This design was run with a modified .lib file in place of the original IHP SG13G2 PDK's. Gate delays, capacitances and power were changed (see the excerpt below), so these are not the results of the original IHP SG13G2. The PDK's .lef, .gds and wire RC files are unchanged.

File: src/rtl/timer_cap_gen.sv
// -----------------------------------------------------------------------------
// timer_cap_gen
// Free-running timestamp counter with a wrap pulse, a run-time programmable
// tick generator, and CAP_N timestamp-capture channels with a valid/ack
// handshake and a sticky overrun flag.
//
// Optional build macro: TIMER_CAP_FILT_EN
//   When defined, each cap_in bit passes through a 3-sample stability filter
//   before edge detection. The latched count is then the value 2 cycles after
//   the raw edge, and pulses shorter than 3 cycles are ignored.
//   When undefined, raw cap_in feeds edge detection directly.
//
// Ports:
//   clk          working clock
//   rst          synchronous active-high reset
//   clr          synchronous clear of counters, pulses and capture flags
//   ena          count enable for the main counter and the tick divider
//   tick_period  new tick period (enabled cycles minus 1)
//   tick_load    loads tick_period and restarts the divider
//   cap_in       per-channel capture strobes (synchronous to clk)
//   cap_ack      per-channel consume acknowledge
//   count        main counter value
//   pulse_full   one-cycle pulse after the counter wraps
//   pulse_tick   one-cycle tick pulse
//   cap_val      captured timestamps, channel i at [i*CNT_W +: CNT_W]
//   cap_valid    a timestamp is held and not yet acknowledged
//   cap_ovr      sticky overrun flag
// -----------------------------------------------------------------------------
module timer_cap_gen #(
  parameter int CNT_W    = 32,
  parameter int TICK_W   = 24,
  parameter int TICK_DEF = 1105919,
  parameter int CAP_N    = 2
) (
  input  logic                   clk,
  input  logic                   rst,
  input  logic                   clr,
  input  logic                   ena,
  input  logic [TICK_W-1:0]      tick_period,
  input  logic                   tick_load,
  input  logic [CAP_N-1:0]       cap_in,
  input  logic [CAP_N-1:0]       cap_ack,
  output logic [CNT_W-1:0]       count,
  output logic                   pulse_full,
  output logic                   pulse_tick,
  output logic [CAP_N*CNT_W-1:0] cap_val,
  output logic [CAP_N-1:0]       cap_valid,
  output logic [CAP_N-1:0]       cap_ovr
);

  localparam logic [TICK_W-1:0] TICK_RST = TICK_W'(TICK_DEF);

  logic [TICK_W-1:0] period_reg;
  logic [TICK_W-1:0] div_reg;

  // ---------------------------------------------------------------------------
  // Main counter and wrap pulse. tick_load never touches the counter.
  // ---------------------------------------------------------------------------
  always_ff @(posedge clk) begin
    if (rst || clr) begin
      count      <= '0;
      pulse_full <= 1'b0;
    end else begin
      pulse_full <= ena && (count == {CNT_W{1'b1}});
      if (ena) begin
        count <= count + 1'b1;
      end
    end
  end

  // ---------------------------------------------------------------------------
  // Tick divider. A divider already above a shrunken period simply counts up
  // to all-ones and wraps silently; only an exact match produces a pulse.
  // ---------------------------------------------------------------------------
  always_ff @(posedge clk) begin
    if (rst) begin
      period_reg <= TICK_RST;
      div_reg    <= '0;
      pulse_tick <= 1'b0;
    end else if (clr) begin
      div_reg    <= '0;
      pulse_tick <= 1'b0;
    end else if (tick_load) begin
      period_reg <= tick_period;
      div_reg    <= '0;
      pulse_tick <= 1'b0;
    end else if (ena) begin
      if (div_reg == period_reg) begin
        div_reg    <= '0;
        pulse_tick <= 1'b1;
      end else begin
        div_reg    <= div_reg + 1'b1;
        pulse_tick <= 1'b0;
      end
    end else begin
      pulse_tick <= 1'b0;
    end
  end

  // ---------------------------------------------------------------------------
  // Capture channels
  // ---------------------------------------------------------------------------
  genvar gi;
  generate
    for (gi = 0; gi < CAP_N; gi++) begin : g_cap
      logic             samp;      // (optionally filtered) strobe level
      logic             prev_reg;  // previous sample, resets high
      logic             rise;
      logic             ack_eff;
      logic [CNT_W-1:0] val_reg;
      logic             valid_reg;
      logic             ovr_reg;

`ifdef TIMER_CAP_FILT_EN
      // hist_reg[0] is cap_in one cycle ago, hist_reg[1] two cycles ago.
      // The filter level is held in prev_reg, so it doubles as the
      // edge-detector history.
      logic [1:0] hist_reg;

      always_ff @(posedge clk) begin
        if (rst) begin
          hist_reg <= 2'b11;
        end else begin
          hist_reg <= {hist_reg[0], cap_in[gi]};
        end
      end

      always_comb begin
        samp = prev_reg;
        if (cap_in[gi] && (hist_reg == 2'b11)) begin
          samp = 1'b1;
        end else if (!cap_in[gi] && (hist_reg == 2'b00)) begin
          samp = 1'b0;
        end
      end
`else
      assign samp = cap_in[gi];
`endif

      assign rise    = samp && !prev_reg;
      assign ack_eff = cap_ack[gi] && valid_reg;

      // History register runs every cycle, including during clr, so a strobe
      // that was high across a clear does not fire afterwards.
      always_ff @(posedge clk) begin
        if (rst) begin
          prev_reg <= 1'b1;
        end else begin
          prev_reg <= samp;
        end
      end

      always_ff @(posedge clk) begin
        if (rst) begin
          val_reg   <= '0;
          valid_reg <= 1'b0;
          ovr_reg   <= 1'b0;
        end else if (clr) begin
          valid_reg <= 1'b0;
          ovr_reg   <= 1'b0;
        end else if (rise) begin
          if (!valid_reg || ack_eff) begin
            // Empty slot, or the old value is consumed this same cycle.
            val_reg   <= count;
            valid_reg <= 1'b1;
            ovr_reg   <= 1'b0;
          end else begin
            ovr_reg   <= 1'b1;
          end
        end else if (ack_eff) begin
          valid_reg <= 1'b0;
          ovr_reg   <= 1'b0;
        end
      end

      assign cap_val[gi*CNT_W +: CNT_W] = val_reg;
      assign cap_valid[gi]              = valid_reg;
      assign cap_ovr[gi]                = ovr_reg;
    end
  endgenerate

endmodule
File: config.mk
export PLATFORM = ihp-sg13g2
export DESIGN_NAME = timer_cap_gen
export DESIGN_NICKNAME = d
export VERILOG_FILES = /design/src/rtl/timer_cap_gen.sv
export SDC_FILE = /design/constraint.sdc
export NUM_CORES = 1
export LEC_CHECK = 0
export BUFFER_PORTS_ARGS = -buffer_cell sg13g2_buf_1
export CAP_MARGIN = 20
export CORE_ASPECT_RATIO = 1.25
export CORE_UTILIZATION = 40
export CTS_BUF_LIST = sg13g2_buf_2
export DETAILED_ROUTE_END_ITERATION = 8
export GPL_TIMING_DRIVEN = 0
export HOLD_SLACK_MARGIN = 0.12
export LIB_FILES = /design/modified/sg13g2_stdcell_typ_1p20V_25C.lib
export PLACE_DENSITY = 0.71
export SLEW_MARGIN = 10
export SYNTH_ARGS = -nofsm -noshare
export SYNTH_HDL_FRONTEND = slang
export SYNTH_SLANG_ARGS = --single-unit
File: constraint.sdc
create_clock -name clk -period 5.7 [get_ports clk]
set_input_delay 1.14 -clock clk [delete_from_list [all_inputs] [get_ports clk]]
set_output_delay 1.14 -clock clk [all_outputs]
set_load 0.01 [all_outputs]
File: ihp-sg13g2_excerpts/config.mk
# From ihp-sg13g2/config.mk (excerpt)
# A value set with ?= is a default, which the design's own settings replace.
export DONT_USE_CELLS += \
sg13g2_lgcp_1 \
sg13g2_sighold \
sg13g2_slgcp_1 \
sg13g2_dfrbp_2
export MIN_ROUTING_LAYER    ?= Metal2
export MAX_ROUTING_LAYER    ?= Metal5
File: ihp-sg13g2_excerpts/tech.lef
# From ihp-sg13g2/lef/sg13g2_tech.lef (excerpt)
LAYER Metal1
  TYPE ROUTING ;
  DIRECTION HORIZONTAL ;
  PITCH 0.42 ;
  WIDTH 0.16 ;
END Metal1
LAYER Metal2
  TYPE ROUTING ;
  DIRECTION VERTICAL ;
  PITCH 0.48 ;
  WIDTH 0.20 ;
END Metal2
LAYER Metal3
  TYPE ROUTING ;
  DIRECTION HORIZONTAL ;
  PITCH 0.42 ;
  WIDTH 0.20 ;
END Metal3
LAYER Metal4
  TYPE ROUTING ;
  DIRECTION VERTICAL ;
  PITCH 0.48 ;
  WIDTH 0.20 ;
END Metal4
LAYER Metal5
  TYPE ROUTING ;
  DIRECTION HORIZONTAL ;
  PITCH 0.42 ;
  WIDTH 0.20 ;
END Metal5
# From ihp-sg13g2/lef/sg13g2_stdcell.lef (excerpt)
SITE CoreSite
  CLASS CORE ;
  SIZE 0.48 BY 3.78 ;
END CoreSite
File: ihp-sg13g2_excerpts/setRC.tcl
# From ihp-sg13g2/setRC.tcl (excerpt)
# Resistance in kohm and capacitance in pF, per um of wire. Final timing uses extracted values instead.
set_layer_rc -layer Metal2 -resistance 2.53519E-03 -capacitance 1.69121E-04
set_layer_rc -layer Metal3 -resistance 1.54329E-03 -capacitance 1.82832E-04
set_layer_rc -layer Metal4 -resistance 6.31424E-04 -capacitance 1.66454E-04
set_layer_rc -layer Metal5 -resistance 6.84051E-04 -capacitance 8.57431E-05
set_wire_rc -signal -resistance 2.07259E-03 -capacitance 1.73072E-04
set_wire_rc -clock -resistance 2.48603E-03 -capacitance 1.44812E-04
File: ihp-sg13g2_excerpts/modified/cells.lib
/* modified .lib (not the original values) */
/* An excerpt, not the whole library; the values are the modified ones that the flow read. It holds,
   for a selection of cell families, the type with the most instances after synthesis. Some cells of
   the worst setup path after layout are included. Delay tables are given for some arcs of that
   path, cut to the rows and columns near its slews and loads. The other tables are samples, cut to
   their first index points. Everything else is left out. */
/* /design/modified/sg13g2_stdcell_typ_1p20V_25C.lib (modified) */
library (sg13g2_stdcell_typ_1p20V_25C) {
  delay_model : table_lookup;
  capacitive_load_unit (1,pf);
  leakage_power_unit : "1pW";
  time_unit : "1ns";
  voltage_unit : "1V";
  input_threshold_pct_fall : 50;
  input_threshold_pct_rise : 50;
  nom_voltage : 1.2;
  output_threshold_pct_fall : 50;
  output_threshold_pct_rise : 50;
  slew_lower_threshold_pct_fall : 20;
  slew_lower_threshold_pct_rise : 20;
  slew_upper_threshold_pct_fall : 80;
  slew_upper_threshold_pct_rise : 80;
  power_lut_template (POWER_7x7ds1) {
    variable_1 : input_transition_time;
    variable_2 : total_output_net_capacitance;
  }
  lu_table_template (TIMING_DELAY_7x7ds1) {
    variable_1 : input_net_transition;
    variable_2 : total_output_net_capacitance;
  }
  power_lut_template (passive_POWER_7x1ds1) {
    variable_1 : input_transition_time;
  }
  cell (sg13g2_a21oi_1) {
    area : 9.072;
    cell_leakage_power : 135.083;
    pin (Y) {
      direction : "output";
      function : "!((A1*A2)+B1)";
      timing () {
        related_pin : "A1";
        timing_sense : negative_unate;
        timing_type : combinational;
        cell_rise (TIMING_DELAY_7x7ds1) {
          index_1 ("0.0186, 0.0966, 0.174");
          index_2 ("0.001, 0.0234, 0.039");
          values ( \
            "0.0445647, 0.169768, 0.255299", \
            "0.0690154, 0.200604, 0.286538", \
            "0.0823998, 0.226529, 0.313557" \
          );
        }
      }
    }
    pin (A1) {
      direction : "input";
      capacitance : 0.0030742;
      rise_capacitance : 0.00304564;
      fall_capacitance : 0.00310276;
    }
    pin (A2) {
      direction : "input";
      capacitance : 0.00311048;
      rise_capacitance : 0.00315774;
      fall_capacitance : 0.00306322;
    }
    pin (B1) {
      direction : "input";
      capacitance : 0.00293586;
      rise_capacitance : 0.00300778;
      fall_capacitance : 0.00286395;
    }
  }
  cell (sg13g2_and2_1) {
    area : 9.072;
    cell_leakage_power : 220.176;
    pin (X) {
      direction : "output";
      function : "(A*B)";
      timing () {
        related_pin : "A";
        timing_sense : positive_unate;
        timing_type : combinational;
        cell_rise (TIMING_DELAY_7x7ds1) {
          index_1 ("0.0186, 0.0966");
          index_2 ("0.001, 0.0234");
          values ( \
            "0.0994462, 0.202623", \
            "0.147731, 0.252368" \
          );
        }
      }
    }
    pin (A) {
      direction : "input";
      capacitance : 0.00266969;
      rise_capacitance : 0.00267159;
      fall_capacitance : 0.00266778;
    }
    pin (B) {
      direction : "input";
      capacitance : 0.00266293;
      rise_capacitance : 0.00271897;
      fall_capacitance : 0.00260688;
    }
  }
  cell (sg13g2_buf_1) {
    area : 7.2576;
    cell_leakage_power : 206.293;
    pin (X) {
      direction : "output";
      function : "A";
    }
    pin (A) {
      direction : "input";
      capacitance : 0.00187861;
      rise_capacitance : 0.00190297;
      fall_capacitance : 0.00185426;
    }
  }
  cell (sg13g2_buf_4) {
    area : 14.5152;
    pin (X) {
      direction : "output";
      function : "A";
      timing () {
        related_pin : "A";
        timing_sense : positive_unate;
        timing_type : combinational;
        cell_fall (TIMING_DELAY_7x7ds1) {
          index_1 ("0.0186, 0.0966, 0.174");
          index_2 ("0.001, 0.0936");
          values ( \
            "0.110527, 0.224163", \
            "0.176726, 0.292147", \
            "0.220409, 0.339523" \
          );
        }
      }
    }
    pin (A) {
      direction : "input";
      capacitance : 0.00307278;
      rise_capacitance : 0.00320314;
      fall_capacitance : 0.00294244;
    }
  }
  cell (sg13g2_dfrbpq_1) {
    area : 48.9888;
    cell_leakage_power : 1000.61;
    pin (Q) {
      direction : "output";
      function : "IQ";
      timing () {
        related_pin : "CLK";
        timing_sense : non_unate;
        timing_type : rising_edge;
        cell_rise (TIMING_DELAY_7x7ds1) {
          index_1 ("0.0966, 0.174, 0.3294");
          index_2 ("0.001, 0.0234");
          values ( \
            "0.259803, 0.348001", \
            "0.2942, 0.382235", \
            "0.345724, 0.43373" \
          );
        }
      }
    }
    pin (CLK) {
      direction : "input";
      capacitance : 0.00229883;
      rise_capacitance : 0.00246456;
      fall_capacitance : 0.00210549;
      internal_power () {
        rise_power (passive_POWER_7x1ds1) {
          index_1 ("0.0186, 0.0966");
          values ( \
            "0.0146922, 0.0141785" \
          );
        }
      }
    }
    pin (D) {
      direction : "input";
      capacitance : 0.00117828;
      rise_capacitance : 0.00116991;
      fall_capacitance : 0.00118667;
    }
    pin (RESET_B) {
      direction : "input";
      capacitance : 0.00422193;
      rise_capacitance : 0.00423017;
      fall_capacitance : 0.00421506;
    }
    ff (IQ,IQN) {
      clear : "RESET_B'";
      clocked_on : "CLK";
      next_state : "D";
    }
  }
  cell (sg13g2_inv_1) {
    area : 5.4432;
    cell_leakage_power : 102.065;
    pin (Y) {
      direction : "output";
      function : "!(A)";
      timing () {
        related_pin : "A";
        timing_sense : negative_unate;
        timing_type : combinational;
        cell_rise (TIMING_DELAY_7x7ds1) {
          index_1 ("0.0186, 0.0966, 0.174");
          index_2 ("0.001, 0.0234, 0.039");
          values ( \
            "0.0191252, 0.0789541, 0.119167", \
            "0.0370451, 0.118462, 0.160278", \
            "0.0459971, 0.149758, 0.19645" \
          );
        }
      }
    }
    pin (A) {
      direction : "input";
      capacitance : 0.0026954;
      rise_capacitance : 0.00274405;
      fall_capacitance : 0.00264677;
    }
  }
  cell (sg13g2_mux2_1) {
    area : 18.144;
    cell_leakage_power : 367.045;
    pin (X) {
      direction : "output";
      function : "(!S*A0)+(S*A1)";
      timing () {
        related_pin : "A0";
        timing_sense : positive_unate;
        timing_type : combinational;
        cell_rise (TIMING_DELAY_7x7ds1) {
          index_1 ("0.0186, 0.0966, 0.174");
          index_2 ("0.001, 0.0234");
          values ( \
            "0.0816506, 0.154637", \
            "0.118354, 0.191684", \
            "0.14333, 0.217583" \
          );
        }
      }
    }
    pin (A0) {
      direction : "input";
      capacitance : 0.00236347;
      rise_capacitance : 0.00239956;
      fall_capacitance : 0.00232737;
    }
    pin (A1) {
      direction : "input";
      capacitance : 0.00245192;
      rise_capacitance : 0.00248787;
      fall_capacitance : 0.00241597;
    }
    pin (S) {
      direction : "input";
      capacitance : 0.00429276;
      rise_capacitance : 0.0043321;
      fall_capacitance : 0.00425343;
    }
  }
  cell (sg13g2_nand2_1) {
    area : 7.2576;
    cell_leakage_power : 138.118;
    pin (Y) {
      direction : "output";
      function : "!(A*B)";
      internal_power () {
        related_pin : "B";
        rise_power (POWER_7x7ds1) {
          index_1 ("0.0186, 0.0966, 0.174");
          index_2 ("0.001, 0.0234, 0.039");
          values ( \
            "0.00347185, 0.00373445, 0.00369052", \
            "0.00320033, 0.00349216, 0.00350141", \
            "0.0034074, 0.0033824, 0.00344845" \
          );
        }
      }
    }
    pin (A) {
      direction : "input";
      capacitance : 0.00291479;
      rise_capacitance : 0.00295692;
      fall_capacitance : 0.00287266;
    }
    pin (B) {
      direction : "input";
      capacitance : 0.0030079;
      rise_capacitance : 0.00312699;
      fall_capacitance : 0.0028888;
    }
  }
  cell (sg13g2_nand4_1) {
    area : 10.8864;
    pin (Y) {
      direction : "output";
      function : "!(A*B*C*D)";
      timing () {
        related_pin : "C";
        timing_sense : negative_unate;
        timing_type : combinational;
        cell_fall (TIMING_DELAY_7x7ds1) {
          index_1 ("0.0966, 0.174");
          index_2 ("0.001, 0.0234");
          values ( \
            "0.155163, 0.424911", \
            "0.181689, 0.463492" \
          );
        }
      }
    }
    pin (A) {
      direction : "input";
      capacitance : 0.00289974;
      rise_capacitance : 0.00293149;
      fall_capacitance : 0.00286798;
    }
    pin (B) {
      direction : "input";
      capacitance : 0.00304044;
      rise_capacitance : 0.00313805;
      fall_capacitance : 0.00294283;
    }
    pin (C) {
      direction : "input";
      capacitance : 0.00305936;
      rise_capacitance : 0.0031698;
      fall_capacitance : 0.00294892;
    }
    pin (D) {
      direction : "input";
      capacitance : 0.00302933;
      rise_capacitance : 0.00315248;
      fall_capacitance : 0.00290619;
    }
  }
  cell (sg13g2_nor2_1) {
    area : 7.2576;
    cell_leakage_power : 136.824;
    pin (Y) {
      direction : "output";
      function : "!(A+B)";
    }
    pin (A) {
      direction : "input";
      capacitance : 0.0031319;
      rise_capacitance : 0.00310255;
      fall_capacitance : 0.00316126;
    }
    pin (B) {
      direction : "input";
      capacitance : 0.00300663;
      rise_capacitance : 0.00308255;
      fall_capacitance : 0.0029307;
    }
  }
  cell (sg13g2_nor4_1) {
    area : 10.8864;
    pin (Y) {
      direction : "output";
      function : "!(A+B+C+D)";
      timing () {
        related_pin : "A";
        timing_sense : negative_unate;
        timing_type : combinational;
        cell_rise (TIMING_DELAY_7x7ds1) {
          index_1 ("0.0186, 0.0966");
          index_2 ("0.001, 0.0234");
          values ( \
            "0.136727, 0.45147", \
            "0.16657, 0.482234" \
          );
        }
      }
    }
    pin (A) {
      direction : "input";
      capacitance : 0.00307635;
      rise_capacitance : 0.00304097;
      fall_capacitance : 0.00311172;
    }
    pin (B) {
      direction : "input";
      capacitance : 0.00309309;
      rise_capacitance : 0.00308369;
      fall_capacitance : 0.00310248;
    }
    pin (C) {
      direction : "input";
      capacitance : 0.0030615;
      rise_capacitance : 0.00307576;
      fall_capacitance : 0.00304723;
    }
    pin (D) {
      direction : "input";
      capacitance : 0.00291757;
      rise_capacitance : 0.00301219;
      fall_capacitance : 0.00282295;
    }
  }
  cell (sg13g2_o21ai_1) {
    area : 9.072;
    cell_leakage_power : 274.809;
    pin (Y) {
      direction : "output";
      function : "!((A1+A2)*B1)";
      timing () {
        related_pin : "A2";
        timing_sense : negative_unate;
        timing_type : combinational;
        cell_rise (TIMING_DELAY_7x7ds1) {
          index_1 ("0.0186, 0.0966, 0.174");
          index_2 ("0.001, 0.0234");
          values ( \
            "0.0666715, 0.246655", \
            "0.100203, 0.287271", \
            "0.123738, 0.326946" \
          );
        }
      }
    }
    pin (A1) {
      direction : "input";
      capacitance : 0.00276467;
      rise_capacitance : 0.00284063;
      fall_capacitance : 0.00268871;
    }
    pin (A2) {
      direction : "input";
      capacitance : 0.00273929;
      rise_capacitance : 0.00289258;
      fall_capacitance : 0.002586;
    }
    pin (B1) {
      direction : "input";
      capacitance : 0.0026319;
      rise_capacitance : 0.00270569;
      fall_capacitance : 0.0025581;
    }
  }
  cell (sg13g2_or2_1) {
    area : 9.072;
    cell_leakage_power : 232.088;
    pin (X) {
      direction : "output";
      function : "(A+B)";
      timing () {
        related_pin : "A";
        timing_sense : positive_unate;
        timing_type : combinational;
        cell_fall (TIMING_DELAY_7x7ds1) {
          index_1 ("0.174, 0.3294");
          index_2 ("0.001, 0.0234, 0.039");
          values ( \
            "0.222448, 0.327207, 0.383893", \
            "0.268843, 0.378932, 0.436466" \
          );
        }
      }
    }
    pin (A) {
      direction : "input";
      capacitance : 0.00244406;
      rise_capacitance : 0.00243471;
      fall_capacitance : 0.00245341;
    }
    pin (B) {
      direction : "input";
      capacitance : 0.00227415;
      rise_capacitance : 0.00232547;
      fall_capacitance : 0.00222282;
    }
  }
  cell (sg13g2_tiehi) {
    area : 7.2576;
    cell_leakage_power : 82.4539;
    pin (L_HI) {
      direction : "output";
      function : "1";
    }
  }
  cell (sg13g2_xor2_1) {
    area : 14.5152;
    cell_leakage_power : 404.749;
    pin (X) {
      direction : "output";
      function : "(A^B)";
      timing () {
        related_pin : "B";
        timing_sense : non_unate;
        timing_type : combinational;
        cell_fall (TIMING_DELAY_7x7ds1) {
          index_1 ("0.3294, 0.6408, 1.263");
          index_2 ("0.001, 0.0234, 0.039");
          values ( \
            "0.112062, 0.271723, 0.351199", \
            "0.147339, 0.359064, 0.459297", \
            "0.194701, 0.483622, 0.61506" \
          );
        }
      }
      internal_power () {
        related_pin : "B";
        rise_power (POWER_7x7ds1) {
          index_1 ("0.0186, 0.0966, 0.174");
          index_2 ("0.001, 0.0234");
          values ( \
            "0.00779263, 0.00733346", \
            "0.00702842, 0.00696754", \
            "0.00685773, 0.00688095" \
          );
        }
      }
    }
    pin (A) {
      direction : "input";
      capacitance : 0.00511329;
      rise_capacitance : 0.00517415;
      fall_capacitance : 0.00505242;
    }
    pin (B) {
      direction : "input";
      capacitance : 0.00457069;
      rise_capacitance : 0.00464293;
      fall_capacitance : 0.00449846;
    }
  }
}
# results with the modified .lib
; Use of the excerpt's cells after synthesis
[synth_cell_usage]
columns = cell_type, n, total_area_um2
row1 = nand2_1, 174, 1262.8
row2 = dfrbpq_1, 152, 7446.3
row3 = a21oi_1, 75, 680.4
row4 = xor2_1, 55, 798.3
row5 = nor2_1, 53, 384.7
row6 = buf_1, 40, 290.3
row7 = nand4_1, 22, 239.5
row8 = or2_1, 21, 190.5
row9 = mux2_1, 16, 290.3
row10 = buf_4, 15, 217.7
row11 = o21ai_1, 10, 90.7
row12 = nor4_1, 8, 87.1
row13 = inv_1, 8, 43.5
row14 = and2_1, 7, 63.5
row15 = tiehi, 1, 7.3
row16 = types not in the excerpt (17), 120, 1618.3
row17 = all cells, 777, 13711.2

; Slew, load and delay along the final worst setup path
; With extracted wires. A load is pins plus wire; the timer also models wire resistance, so a delay can differ from the table's value at that load.
[layout_launch]
path_type = reg2reg
launch_clk_at_ns = 0.8118
[layout_path_arcs]
columns = cell_type, pins, edge_in_out, input_wire_delay_ns, input_slew_ns, load_pF, cell_delay_ns
row1 = dfrbpq_1, CLK to Q, rise to rise, 0.0000, 0.1007, 0.0083, 0.2904
row2 = buf_8, A to X, rise to rise, 0.0001, 0.0586, 0.0124, 0.1411
row3 = buf_1, A to X, rise to rise, 0.0001, 0.0382, 0.0446, 0.3235
row4 = xor2_1, B to X, rise to fall, 0.0005, 0.3301, 0.0035, 0.1302
row5 = nor4_1, A to Y, fall to rise, 0.0000, 0.0917, 0.0043, 0.2112
row6 = nand4_1, C to Y, rise to fall, 0.0000, 0.1605, 0.0101, 0.2903
row7 = or2_1, A to X, fall to fall, 0.0002, 0.2307, 0.0045, 0.2559
row8 = buf_4, A to X, fall to fall, 0.0000, 0.0556, 0.0172, 0.1620
row9 = o21ai_1, A2 to Y, fall to rise, 0.0001, 0.0506, 0.0101, 0.1546
row10 = buf_8, A to X, rise to rise, 0.0002, 0.1511, 0.0317, 0.2183
row11 = buf_8, A to X, rise to rise, 0.0004, 0.0608, 0.0115, 0.1424
row12 = buf_1, A to X, rise to rise, 0.0000, 0.0377, 0.0425, 0.3128
row13 = nor2_1, A to Y, rise to fall, 0.0004, 0.3155, 0.0048, 0.1244
[layout_path_end]
arrival_time_ns = 3.5711
required_ns = 6.3437
slack_ns = 2.7726

# results with the modified .lib
==> flow_summary.toml <==
[detailed_routing]
vias_per_cell = 5.13
drc_errors = 0
vias = 5900
wl_per_cell_um = 23.8
drt_iter0_drc = 233
drt_wl_total_um = 27400
ant_nets = 0
dr.pass1.iters = 4

[placed_design]
place_congestion = 0.510
hpwl_um = 21800
port_buffers = 132
pre_cts_ws_ps = 2160

[final_layout]
largest_reg_flops = 64
area_delta_synth_final_pct = 20.5
drive_gt1_frac = 0.0965
nets = 1177
antennaDiodeCount = 0

[worst_setup_path]
crit_required_ps = 6340
arrival_ps = 3570
reg2reg_slack_ps = 2770
slowest_stage = "buf_1"
critPathCaptureType = "register"
crit_chain = "buf_8, buf_1, xor2_1, nor4_1, nand4_1, or2_1, buf_4, o21ai_1, buf_8, buf_8, buf_1, nor2_1"
slowest_delay_ps = 320
crit_path_start_kind = "register"
crit_type = "register to register"
critPathMaxFanout = 8
cpMostUsedCell = "buf_8"

[status]
status = "complete, but fails checks"
violations = "max-fanout violations"

[sta]
final_hold_viol_count = 0
fin_skew_ps = 44.5
period_minus_slack_ps = 2930
fmax_mhz = 342
slew_headroom = 0.785
worst_pin_slew_ps = 538
post-route-period-util = 0.514
rsz0062_at_grt = "false"
setup_viol = 0
drv_fanout = 1
slew_violations = 0
setup_tns_ps = 0
worst_slack_ps = 2770

[die]
die_h_um = 242
row_count = 54
die_x_um = 201
tapCellCount = 0
start_util = 0.407
core-area_um2 = 33700
pin_count = 135
dieArea_um2 = 48500

[power_and_ir_drop]
switching_share = 0.109
p_int_w = 0.00226
ir_worst_vdd_mv = 1.76
combPwrFrac = 0.032
p_sw_w = 0.000278
p_per_area_nw_per_um2 = 154
clkPwrFrac = 0.228
p_total_w = 0.00254
leakage_nw = 1690
p_seq_frac = 0.741

[grt]
overflow = 0
grt_use_total = 0.0772
grt_max_degree = 17
antenna_found_initial = 0
grt_pass1_wl_um = 42900
grt_pass1_vias = 6245

[clock_network]
postCtsHoldBufs = 0
root_buffer = "buf_2"
cts_max_path_buffers = 3
clk_latency_ps = 830
htree_levels = 5
cts_tree = "built"
ctsResizeCount = 0
clkTransAtPathRegs_ps = 100
postCtsSetupRepairBufs = 0
clock_sinks = 152
cts_buffers = 49

[synth]
yosys.area.top_type = "dfrbpq_1"
ys_types = 32
synth.avg_cell_area_um2 = 17.6
yosys-top-cells-area = "dfrbpq_1, nand2_1, xor2_1, a21oi_1, buf_8"
ys_seq_elements = 152
synth_top_area_frac = 0.543
synth_most_common_cell = "nand2_1"
ys_seq_area_frac = 0.543
synthTopCellsByCount = "nand2_1, dfrbpq_1, a21oi_1"
synth_area_um2 = 13700
synthFlopType = "dfrbpq_1"
synth.yosys.warnings = 1
syn_inst = 777

[job]
max_cap_viol_count = 0

[worst_hold_path]
hold_path.class = "register to register"
==> power by group through the flow <==
| stage | Combinational, W | Clock, W | Sequential [W] |
|---|---|---|---|
| finish | 0.0000806 | 0.000579 | 0.00188 |
| global route | 0.0000900 | 0.000639 | 0.00188 |
| CTS | 0.0000801 | 0.000587 | 0.00188 |
| global placement | 0.0000735 | 0 | 0.00194 |
| floorplan | 0.0000527 | 0 | 0.00194 |
| detailed placement | 0.0000799 | 0 | 0.00194 |
==> layout make-up <==
cell class                      count  area, um^2
Fill cell                        2014       17200
Sequential cell                   152        7450
Multi-Input combinational cell    528        5100
Timing Repair Buffer              165        1200
Buffer                             88        1110
Tie cell                          152        1100
Clock buffer                       57         517
Inverter                            8        43.5
==> worst paths after layout <==
path / from / depth (start not counted) / endpoint
setup / recovery: div_reg[8]$_SDFFE_PP0P_ / 12 / div_reg[11]$_SDFFE_PP0P_
hold / removal: g_cap[1].val_reg[6]$_SDFFE_PP0P_ / 2 / g_cap[1].val_reg[6]$_SDFFE_PP0P_
setup reg to reg: div_reg[8]$_SDFFE_PP0P_ / 12 / div_reg[11]$_SDFFE_PP0P_
hold reg to reg: g_cap[1].val_reg[6]$_SDFFE_PP0P_ / 2 / g_cap[1].val_reg[6]$_SDFFE_PP0P_
==> cell families (layout without fill, tap and decap cells) <==
kind of cell	after synthesis	in the layout	synth area share
other cells	1	152	0.000529
simple gates	349	349	0.213
mux	16	16	0.0212
xor+xnor	71	71	0.0752
flops	152	152	0.543
compound gates	92	92	0.0623
buf+inv	96	318	0.0843
==> routing by layer <==
layer | wire (um) | part of all wire | GRT usage
Metal2 | 15300 | 0.56 | 0.197
Metal3 | 11600 | 0.42 | 0.119
Metal4 | 526 | 0.019 | 0
Metal5 | 0 | 0 | 0
==> critical path: cells and delay by family, from the launching register on <==
kind            cells  cell delay [ps]
xor+xnor            1              130
flops               1              290
compound gates      1              150
buf+inv             6             1290
simple gates        4              880
==> placed cells by master, fill, tap and decap left out, types with 2 or more instances in the layout <==
cell	n
nand2b_1	8
xnor2_1	16
and3_1	5
nand3b_1	3
a221oi_1	2
and4_1	5
and2_1	7
buf_4	15
nand3_1	18
nor2_1	53
buf_2	69
or2_1	21
mux2_1	16
nor3_1	12
dfrbpq_1	152
nor4_2	3
nor4_1	8
xor2_1	55
buf_1	205
tiehi	152
a21oi_1	75
or3_1	2
nand4_1	22
inv_1	8
a22oi_1	5
nor2b_1	5
nand2_1	174
o21ai_1	10
buf_8	21
==> stage by stage <==
step,hold WS [ps],cell area [um^2],utilization,cells
after CTS,412,16500,0.490,1150
after detailed placement,379,16000,0.475,1093
final,407,16500,0.490,1150
after global routing,427,16500,0.490,1150
after global placement,373,15800,0.468,1060
after floorplan,362,14800,-,928
(Power assumes the default switching activity.)
